### src/rtl/instr_sequencer_pkg.sv
// Shared definitions for the instruction sequencer and the decoder it feeds.
// Holds the sequencer state encoding, word geometry and the opcode constants.
package instr_sequencer_pkg;

    typedef enum logic [1:0] {
        COLLECT = 2'd0,
        ISSUE   = 2'd1,
        EXEC    = 2'd2,
        DRAIN   = 2'd3
    } seq_state_t;

    localparam int          BYTES_PER_WORD = 4;
    localparam logic [31:0] NOP_WORD       = 32'h0000_0000;

    // Opcodes the decoder acts on; an all-zero word matches none of them.
    localparam logic [6:0] OPC_ALU_REG = 7'b0110011;
    localparam logic [6:0] OPC_ALU_IMM = 7'b0010011;
    localparam logic [6:0] OPC_LOAD    = 7'b0000011;

endpackage

### src/rtl/instr_sequencer_byte_serializer.sv
// Loads a 32-bit result and hands it out one byte at a time, LSB first,
// over a valid/ready interface; done pulses on acceptance of the last byte.
module byte_serializer
    import instr_sequencer_pkg::*;
(
    input  logic        clk,
    input  logic        reset,
    input  logic        load,
    input  logic [31:0] load_data,
    output logic [7:0]  out_byte,
    output logic        out_valid,
    input  logic        out_ready,
    output logic        done
);

    logic [31:0] shift_reg;
    logic [1:0]  drain_idx;
    logic        active;
    logic        accept;

    assign accept    = active && out_ready;
    assign out_byte  = shift_reg[7:0];
    assign out_valid = active;
    assign done      = accept && (drain_idx == 2'(BYTES_PER_WORD - 1));

    // The register only shifts on a handshake, so a stalled consumer sees a stable byte.
    always_ff @(posedge clk) begin
        if (reset) begin
            shift_reg <= 32'h0;
            drain_idx <= 2'd0;
            active    <= 1'b0;
        end else if (load) begin
            shift_reg <= load_data;
            drain_idx <= 2'd0;
            active    <= 1'b1;
        end else if (accept) begin
            shift_reg <= {8'h00, shift_reg[31:8]};
            drain_idx <= drain_idx + 2'd1;
            if (drain_idx == 2'(BYTES_PER_WORD - 1)) begin
                active <= 1'b0;
            end
        end
    end

endmodule

### src/rtl/instr_sequencer.sv
// Assembles instruction words from a byte stream, issues them to the decoder,
// waits a fixed execution time, then streams the destination register back out.
module instr_sequencer
    import instr_sequencer_pkg::*;
#(
    parameter int EXEC_CYCLES = 2,
    parameter int CNT_WIDTH   = 16
) (
    input  logic                 clk,
    input  logic                 reset,
    input  logic [7:0]           in_byte,
    input  logic                 in_valid,
    output logic                 in_ready,
    output logic [31:0]          instr,
    output logic                 instr_valid,
    input  logic [31:0]          result_data,
    output logic [7:0]           out_byte,
    output logic                 out_valid,
    input  logic                 out_ready,
    output logic                 busy,
    output logic [CNT_WIDTH-1:0] instr_count
);

    seq_state_t           state;
    seq_state_t           state_next;
    logic [1:0]           byte_cnt;
    logic [31:0]          assembly;
    logic [3:0]           exec_cnt;
    logic [CNT_WIDTH-1:0] count_q;
    logic                 accept_in;
    logic                 ser_load;
    logic                 ser_valid;
    logic                 ser_done;

    // Reset gates every strobe combinationally so nothing escapes during a synchronous reset.
    assign accept_in   = in_valid && in_ready;
    assign in_ready    = (state == COLLECT) && !reset;
    assign instr_valid = (state == ISSUE) && !reset;
    assign instr       = instr_valid ? assembly : NOP_WORD;
    assign busy        = (state != COLLECT) && !reset;
    assign out_valid   = ser_valid && !reset;
    assign instr_count = count_q;

    always_ff @(posedge clk) begin
        if (reset) begin
            state <= COLLECT;
        end else begin
            state <= state_next;
        end
    end

    always_comb begin
        state_next = state;
        ser_load   = 1'b0;
        unique case (state)
            COLLECT: begin
                if (accept_in && (byte_cnt == 2'(BYTES_PER_WORD - 1))) begin
                    state_next = ISSUE;
                end
            end
            ISSUE: begin
                state_next = EXEC;
            end
            EXEC: begin
                if (exec_cnt == 4'd1) begin
                    ser_load   = 1'b1;
                    state_next = DRAIN;
                end
            end
            DRAIN: begin
                if (ser_done) begin
                    state_next = COLLECT;
                end
            end
            default: state_next = COLLECT;
        endcase
    end

    // Byte counter wraps naturally to 0 on the fourth byte, ready for the next word.
    always_ff @(posedge clk) begin
        if (reset) begin
            byte_cnt <= 2'd0;
            assembly <= NOP_WORD;
            exec_cnt <= 4'd0;
            count_q  <= '0;
        end else begin
            if (accept_in) begin
                assembly[{byte_cnt, 3'b000} +: 8] <= in_byte;
                byte_cnt                          <= byte_cnt + 2'd1;
            end
            if (state == ISSUE) begin
                exec_cnt <= 4'(EXEC_CYCLES);
                count_q  <= count_q + CNT_WIDTH'(1);
            end else if (state == EXEC) begin
                exec_cnt <= exec_cnt - 4'd1;
            end
        end
    end

    byte_serializer u_serializer (
        .clk       (clk),
        .reset     (reset),
        .load      (ser_load),
        .load_data (result_data),
        .out_byte  (out_byte),
        .out_valid (ser_valid),
        .out_ready (out_ready),
        .done      (ser_done)
    );

endmodule

### config.mk
export PLATFORM = ihp-sg13g2
export DESIGN_NAME = instr_sequencer
export DESIGN_NICKNAME = d
export VERILOG_FILES = /design/src/rtl/instr_sequencer_pkg.sv /design/src/rtl/instr_sequencer_byte_serializer.sv /design/src/rtl/instr_sequencer.sv
export SDC_FILE = /design/constraint.sdc
export NUM_CORES = 1
export LEC_CHECK = 0
export ABC_CLOCK_PERIOD_IN_PS = 2810
export BUFFER_PORTS_ARGS = -buffer_cell sg13g2_buf_2
export CAP_MARGIN = 20
export CORE_MARGIN = 20
export CORE_UTILIZATION = 60
export DETAILED_ROUTE_END_ITERATION = 16
export HOLD_SLACK_MARGIN = 0.02
export PLACE_DENSITY = 0.85
export SLEW_MARGIN = 20
export SYNTH_ARGS = -nofsm -noshare
export SYNTH_HDL_FRONTEND = slang
export SYNTH_SLANG_ARGS = --single-unit
### constraint.sdc
create_clock -name clk -period 2.81 [get_ports clk]
set_input_delay 0.7025 -clock clk [delete_from_list [all_inputs] [get_ports clk]]
set_output_delay 0.7025 -clock clk [all_outputs]
set_load 0.1 [all_outputs]
-- Word level (Yosys, flattened, before mapping)
Index checks and enable logic that the tools add are counted.
Widths: inputs -> output; s select.
- magnitude comparators: 0
- divide/modulo/power cells: 0
- equal/unequal tests: 9
- shift-type cells: 2
- reduce and logical (&&, ||, !) cells: 18
- bitwise gates (word level): 0
- add/subtract/negate cells: 5
- multiply operators: 0
- mux-type cells: 15
- operators with widths (kind ; number):
    $mux 32 ; 3
    $bwmux 32 ; 1
    $shift 8x7->32 const A ; 1
    $shiftx 8x7->32 ; 1
    $add 16x1->16 const B ; 1
    $mux 2 ; 5
    $eq 2x2->1 const B ; 4
    $logic_and 1x1->1 ; 8
    $pmux 2 s4 ; 1
    $reduce_bool 2->1 ; 4
    $neg 5->7 ; 1
    $mux 1 ; 5
    $add 2x1->2 const B ; 2
    $eq 4x1->1 const B ; 1
    $ne 2x2->1 const B ; 2
    $reduce_or 2->1 ; 2
    $sub 4x1->4 const B ; 1
    $reduce_and 3->1 ; 1
    $eq 2x1->1 const B ; 1
    $logic_not 2->1 ; 1
    $ne 2x1->1 const B ; 1
    $reduce_and 2->1 ; 1
    $logic_not 1->1 ; 1
- latch bits: 0
- memories kept: 0
- bits in read-only memories: 0
- bits of input ports: 44
- register bits: 91
- bits in writable memories: 0

-- Logic depth before layout (Yosys ltp)
Gate-level depths: netlist (run 1).
- depth after elaboration: 6
- gate-level depth with buffers: 7

-- Modules after synthesis
A second synthesis (run 1) with hierarchy kept.
- cell total of the unflattened synthesis: 526
- area, all modules: 8979.1 um2
- by module, submodules not included (module ; cells an instance ; instances ; seq. area each (um2) ; area an instance (um2)):
    instr_sequencer ; 331 ; 1 ; 2743.4 ; 5252.7
    byte_serializer ; 195 ; 1 ; 1714.6 ; 3726.5

-- Worst setup path before layout (run 1)
OpenSTA, ideal clock, no wires.
- path kind: input-to-output
- start point: in reset
- end point: out instr[22]
- slack: 0.245 ns
- stages: 4
- arrival time: 1.862 ns
- required time: 2.108 ns
- cells stage by stage: buf_1 nor2_1 buf_1 and2_1
- longest elaborated chain between the ends: 3
- RTL lines (element ; RTL line ; source):
    start: declaration ; instr_sequencer.sv:10 ; input logic reset,
    $logic_not 1->1 ; instr_sequencer.sv:38 ; assign instr_valid = (state == ISSUE) && !reset;
    $logic_and 1x1->1 ; instr_sequencer.sv:38 ;
    via instr_valid ; instr_sequencer.sv:15 ; output logic instr_valid,
    $mux 32 ; instr_sequencer.sv:39 ; assign instr = instr_valid ? assembly : NOP_WORD;
    end: declaration ; instr_sequencer.sv:14 ; output logic [31:0] instr,
The timed path passes the listed nets, and every way through them passes these cells.

-- Worst setup path in the final report (run 1)
- start point: reg state[1]
- end point: out instr[9]
- longest elaborated chain between the ends: 3
- RTL lines (element ; RTL line ; source):
    start: declaration ; instr_sequencer.sv:24 ; seq_state_t state;
    start signal: assignment ; instr_sequencer.sv:48 ; state <= state_next;
    $eq 2x1->1 ; instr_sequencer.sv:38 ;
    $logic_and 1x1->1 ; instr_sequencer.sv:38 ;
    $mux 32 ; instr_sequencer.sv:39 ;
No other way between the ends.

==> results of run 1 <==
[area by class of cell]
| class | count | area share |
|---|---|---|
| tie cells | 91 | 0.0640 |
| clock inverters | 5 | 0.00264 |
| repair buffers | 141 | 0.117 |
| multi-input cells | 341 | 0.343 |
| clock buffers | 17 | 0.0380 |
| inverters | 7 | 0.00369 |
| flip-flops and latches | 91 | 0.432 |
[worst min-delay path by stage]
stage                                    start                         end  slack, ps  cells past startpoint
detailed placement                assembly[29]                assembly[29]        290                      2
global placement                  assembly[30]                assembly[30]        290                      2
CTS                 u_serializer.shift_reg[27]  u_serializer.shift_reg[27]        310                      2
finish              u_serializer.shift_reg[27]  u_serializer.shift_reg[27]        300                      2
global route                      assembly[31]                assembly[31]        320                      2
floorplan                         assembly[24]                assembly[24]        280                      2
[placed cells by master, fill, tap and decap left out, drive strengths merged, types with 17 or more instances in the layout]
cell / Yosys / final
buf: 42 / 158
nand2: 34 / 34
tiehi: 1 / 91
nor2: 66 / 66
nand3: 17 / 17
and2: 58 / 58
nor3: 30 / 30
mux2: 53 / 53
dfrbpq: 91 / 91
a21oi: 26 / 26
[power groups by stage]
stage	sequential, uW	clock (uW)	combinational [uW]
2_1_floorplan	1790	0	49.3
3_3_place_gp	1790	0	82.2
3_5_place_dp	1790	0	83.6
4_1_cts	1770	761	84.5
5_1_grt	1770	804	96.9
6_report	1770	747	86.9
[stage by stage]
stage	setup slack [ps]	std cells
2_1_floorplan	245	572
3_3_place_gp	599	671
3_5_place_dp	552	671
4_1_cts	389	693
5_1_grt	221	693
6_report	417	693
[worst max-delay path: cells and delay by family, from the launching register on]
family / cells / cell delay, ps
flip-flops: 1 / 240
AND/OR/NAND/NOR: 3 / 570
buffers and inverters: 3 / 550
[logic make-up (layout without fill, tap and decap cells)]
| family | after synthesis | after routing | share of synthesized area |
|---|---|---|---|
| XOR/XNOR | 11 | 11 | 0.0189 |
| flip-flops | 91 | 91 | 0.529 |
| buffers and inverters | 49 | 170 | 0.0510 |
| AND/OR/NAND/NOR | 242 | 242 | 0.248 |
| AO/OA/AOI/OAI | 35 | 35 | 0.0385 |
| multiplexers | 53 | 53 | 0.114 |
| other | 1 | 91 | 0.000861 |
[metal layers]
layer	global-route usage	vias up	part of all wire
Metal5	0	-	0.0011
Metal4	0.000715	2	0.033
Metal3	0.130	82	0.41
Metal2	0.233	1630	0.56
Metal1	-	2006	-
==> flow_summary.toml, run 1 <==
[status]
status = "finished, violations left"
failed_checks = "max-fanout violations"

[floorplan]
initial_core_util = 0.630
dieArea_sq_um = 25100
fp.dieH_microns = 159
io_pins = 104
coreArea_sq_um = 13400
die_w_microns = 159
row_count = 30
nWellTaps = 0

[timing]
fin_crit_sh = 0.852
timing.hold.ws_ps = 301
worst_pin_slew_ps = 622
rsz0062_at_grt = "false"
drv_fanout = 1
slew_headroom = 0.752
setup_tns_ps = 0
final-setup-viol-count = 0
fin_skew_ps = 6.26
hold_viol = 0
min_period_ps = 2390
max_freq_ghz = 0.418
maxSlewViolCount = 0

[finish]
regArea_sq_um = 4460
fin_nets = 734
postLayoutCellArea_sq_um = 10300
syn_to_final_growth_pct = 22.4
drive_above_1_share = 0.176
multi_input_area_sq_um = 3540
final_util = 0.771
n_fill_cell = 581
antenna_cells = 0

[synth]
synth_seq_area_share = 0.529
yosys.area.top_type_share = 0.529
synth_most_common_cell = "dfrbpq_1"
synth_warnings = 1
synth_area_leaders = "dfrbpq_1 (53%), mux2_1 (11%), and2_1 (6.2%)"
synth.distinct_cells = 29
synth_cells = 482
ys_top_cells_by_count = "dfrbpq_1 (91), nor2_1 (66), and2_1 (58)"
yosys.area.top_type = "dfrbpq_1"
synth-main-ff-cell = "dfrbpq_1"
synthesis.area_sq_um = 8430
ys_ff_latch = 91
syn_area_per_cell_sq_um = 17.5

[pwr]
p_switching_uw = 368
switching_share = 0.141
power.density_nw_per_um2 = 252
p_leak_uw = 0.250
clockPowerShare = 0.287
p_int_uw = 2230
combPwrFrac = 0.033
total_power_uw = 2600
p_seq_frac = 0.680
max-vdd-ir-drop_v = 0.00342

[clocking]
cts_setup_buffers = 0
clkLatencyLatePin_ps = 330
cts_hold_buf = 0
cts.sinks = 91
cts_buffer_depth = 2
cts.repair.resized = 0
cts_root_buffer = "buf_4"
numCtsBuffers = 17
path_clk_slew_ps = 30
htree_levels = 4
cts_tree = "built"

[placement]
io_buffers = 103
placed_area_sq_um = 9900
place.detailed.hpwl_microns = 12700
gp_congestion = 0.538

[route]
route.metal4.wl_microns = 523
drc_errors = 0
vias = 3720
drtIter0Drc = 164
routed_wl_microns = 16000
wl_per_cell_microns = 23.1
drt-pass1-iter-count = 4
drt-metal2-wl_microns = 8940
metal3_wirelength_microns = 6520
viasPerCell = 5.37
antenna_left = 0

[global_routing]
first_global_vias = 3887
grt_max_degree = 17
grt_pass1_wl_microns = 25600
grt_overflow = 0
antenna_found_initial = 0
grt_use_total = 0.0879

[critical_path]
rr_startpoint = "state[1]"
crit_end = "instr[9]"
crit_path_end_kind = "primary output"
crit_slowest_cell = "nand2b_1"
crit_path_frequent_cell = "buf_1"
crit_fanout = 8
start_kind = "register"
cpPeakStageDelay_ps = 290
worstPathArrival_ps = 1690
r2r_slack_ps = 1110
cp_cell_sequence = "nand2b_1 > nor2_1 > buf_1 > buf_1 > and2_1 > buf_2"
path_class = "reg2out"
r2r_cells = 7
r2r_end = "u_serializer.shift_reg[23]"
critPathLaunch = "state[1]"
required_ps = 2110

[job]
drv_cap = 0

[worst_hold_path]
min_path_type = "reg2reg"
(Power assumes the default switching activity.)
==> run 2, diff against run 1 <==
--- a/config.mk
+++ b/config.mk
@@ -5,15 +5,16 @@
 export SDC_FILE = /design/constraint.sdc
 export NUM_CORES = 1
 export LEC_CHECK = 0
-export ABC_CLOCK_PERIOD_IN_PS = 2810
+export ABC_CLOCK_PERIOD_IN_PS = 2100
 export BUFFER_PORTS_ARGS = -buffer_cell sg13g2_buf_2
 export CAP_MARGIN = 20
 export CORE_MARGIN = 20
-export CORE_UTILIZATION = 60
+export CORE_UTILIZATION = 51
 export DETAILED_ROUTE_END_ITERATION = 16
 export HOLD_SLACK_MARGIN = 0.02
-export PLACE_DENSITY = 0.85
+export PLACE_DENSITY = 0.76
 export SLEW_MARGIN = 20
 export SYNTH_ARGS = -nofsm -noshare
 export SYNTH_HDL_FRONTEND = slang
+export SYNTH_HIERARCHICAL = 1
 export SYNTH_SLANG_ARGS = --single-unit
==> constraint.sdc (replaced) <==
create_clock -name clk -period 2.1 [get_ports clk]
set_input_delay 0.525 -clock clk [delete_from_list [all_inputs] [get_ports clk]]
set_output_delay 0.525 -clock clk [all_outputs]
set_load 0.1 [all_outputs]
==> run 2 against run 1 <==
The flow still finishes with violations (max-fanout violations). Via count is 11% higher. Final cell count increased by 7.1%. Total power grew 36%. Core utilization shrank 7.0 points. Clock skew down 1.4 ps. Area after synthesis is 6.5% higher. Clock-buffer cell count did not move. First-iteration DRC count shrank 13%. Critical path type unchanged.
==> flow_summary.toml, run 2 <==
[synth]
yosys.area.top_type = "dfrbpq_1"
synth_area_leaders = "dfrbpq_1 (50%), nand2_1 (5.7%), nor4_2 (5.6%)"
yosys.area.top_type_share = 0.496
ys_ff_latch = 91
synth_warnings = 4
synthesis.area_sq_um = 8980
ys_top_cells_by_count = "dfrbpq_1 (91), nand2_1 (70), a21oi_1 (42)"
synth_cells = 526
synth.distinct_cells = 35
synth_most_common_cell = "dfrbpq_1"
syn_area_per_cell_sq_um = 17.1
synth-main-ff-cell = "dfrbpq_1"
synth_seq_area_share = 0.496

[clocking]
numCtsBuffers = 17
cts_setup_buffers = 0
clkLatencyLatePin_ps = 340
htree_levels = 4
cts_tree = "built"
cts.sinks = 91
cts_hold_buf = 0
path_clk_slew_ps = 40
cts_root_buffer = "buf_4"
cts_buffer_depth = 2

[floorplan]
row_count = 34
nWellTaps = 0
coreArea_sq_um = 17000
dieArea_sq_um = 29800
die_w_microns = 173
fp.dieH_microns = 173
io_pins = 104
initial_core_util = 0.527

[route]
routed_wl_microns = 18300
drt-pass1-iter-count = 4
viasPerCell = 5.55
antenna_left = 0
drc_errors = 0
vias = 4120
wl_per_cell_microns = 24.7
drtIter0Drc = 142

[global_routing]
grt_overflow = 0
grt_pass1_wl_microns = 28200
grt_max_degree = 17
antenna_found_initial = 0
first_global_vias = 4199
grt_use_total = 0.0842

[placement]
place.detailed.hpwl_microns = 14600
io_buffers = 103
dp.cells = 720
gp_congestion = 0.513

[timing]
min_period_ps = 1960
maxSlewViolCount = 0
worst_pin_slew_ps = 416
rsz0062_at_grt = "false"
fin_crit_sh = 0.935
max_freq_ghz = 0.509
final-setup-viol-count = 0
fin_skew_ps = 4.82
hold_viol = 0
drv_fanout = 1
setup_tns_ps = 0
slew_headroom = 0.834

[finish]
n_fill_cell = 764
syn_to_final_growth_pct = 33.0
final_common_cell = "tiehi"
fin_nets = 783
fin_cells = 742
drive_above_1_share = 0.232
antenna_cells = 0
final_cell_mix = "tiehi (91), dfrbpq_1 (90), buf_2 (75)"

[worst_hold_path]
min_path_type = "reg2reg"
worstHoldStart = "assembly[20]"
hold_depth = 2
holdPathEnd = "assembly[20]"

[critical_path]
crit_path_frequent_cell = "buf_2"
rr_startpoint = "state[1]"
crit_slowest_cell = "dfrbpq_2"
r2r_end = "instr_count[9]"
start_kind = "register"
crit_fanout = 8
r2r_slack_ps = 400
cpLargestDelayFamily = "buffers and inverters"
cpPeakStageDelay_ps = 240
path_class = "reg2out"
crit_path_end_kind = "primary output"
worstPathArrival_ps = 1440
critPathBufInv = 5
r2r_cells = 6
required_ps = 1570
cp_cell_sequence = "inv_4 > nor3_1 > buf_2 > buf_2 > buf_2 > and2_1 > buf_16"

[pwr]
p_leak_uw = 0.416
power.density_nw_per_um2 = 296
max-vdd-ir-drop_v = 0.00845

[job]
drv_cap = 0

[status]
failed_checks = "max-fanout violations"
status = "finished, violations left"
run 2: worst register-to-register path, stage delays in order, from the launching register on:
cell and delay, ps:
dfrbpq_1 220, buf_1 150, nand3b_1 380, or4_1 400, buf_1 170, or3_1 160
a21oi_1 90
run 2: worst max path at each step:
stage                        start   endpoint  slack (ps)  cells past startpoint
after global placement       reset  instr[28]         230                      7
after global routing      state[0]  instr[23]           5                      7
after detailed placement     reset  instr[26]         190                      7
after CTS                 state[0]  instr[26]           6                      7
after floorplan              reset  instr[22]         140                      3
final                     state[0]  instr[24]         140                      7
run 2: layout make-up:
type                            instances  area [sq um]  area share
Sequential cell                        91          4460       0.374
Multi-Input combinational cell        370          3840       0.322
Timing Repair Buffer                  154          2470       0.207
Tie cell                               91           660      0.0553
Clock buffer                           17           392      0.0328
Inverter                               14          81.6     0.00684
Clock inverter                          5          27.2     0.00228
run 2: power by group:
part           internal [uW]  total, uW  switching [uW]
Clock                    582       1010             428
Combinational           47.1        140            93.3
Sequential              2370       2380            12.3
run 2: cells by family after synthesis:
| logic type | after synthesis | synth area share |
|---|---|---|
| AND/OR/NAND/NOR | 291 | 0.332 |
| XOR/XNOR | 13 | 0.0210 |
| other | 2 | 0.00162 |
| AO/OA/AOI/OAI | 62 | 0.0660 |
| flip-flops | 91 | 0.496 |
| buffers and inverters | 63 | 0.0750 |
| multiplexers | 4 | 0.00808 |
run 2: layer usage:
metal	global-route usage	wire length, microns
Metal2	0.222	10300
Metal3	0.125	7790
Metal4	0	249
Metal5	0	0
run 2: timing repair:
| action | in CTS | in global routing |
|---|---|---|
| pin swaps | 0 | 0 |
| endpoints found under the setup margin | 12 | 17 |
| resized for setup | 1 | 2 |
run 2: through the flow:
step | hold WS [ps] | setup slack [ps] | util | instance area, sq um | power (uW)
2_1_floorplan | 277 | 141 | - | 9640 | 2490
3_3_place_gp | 290 | 231 | 0.676 | 11500 | 2540
3_5_place_dp | 294 | 190 | 0.676 | 11500 | 2550
4_1_cts | 303 | 5.77 | 0.701 | 11900 | 3550
5_1_grt | 324 | 5.49 | 0.701 | 11900 | 3630
6_report | 302 | 137 | 0.701 | 11900 | 3540
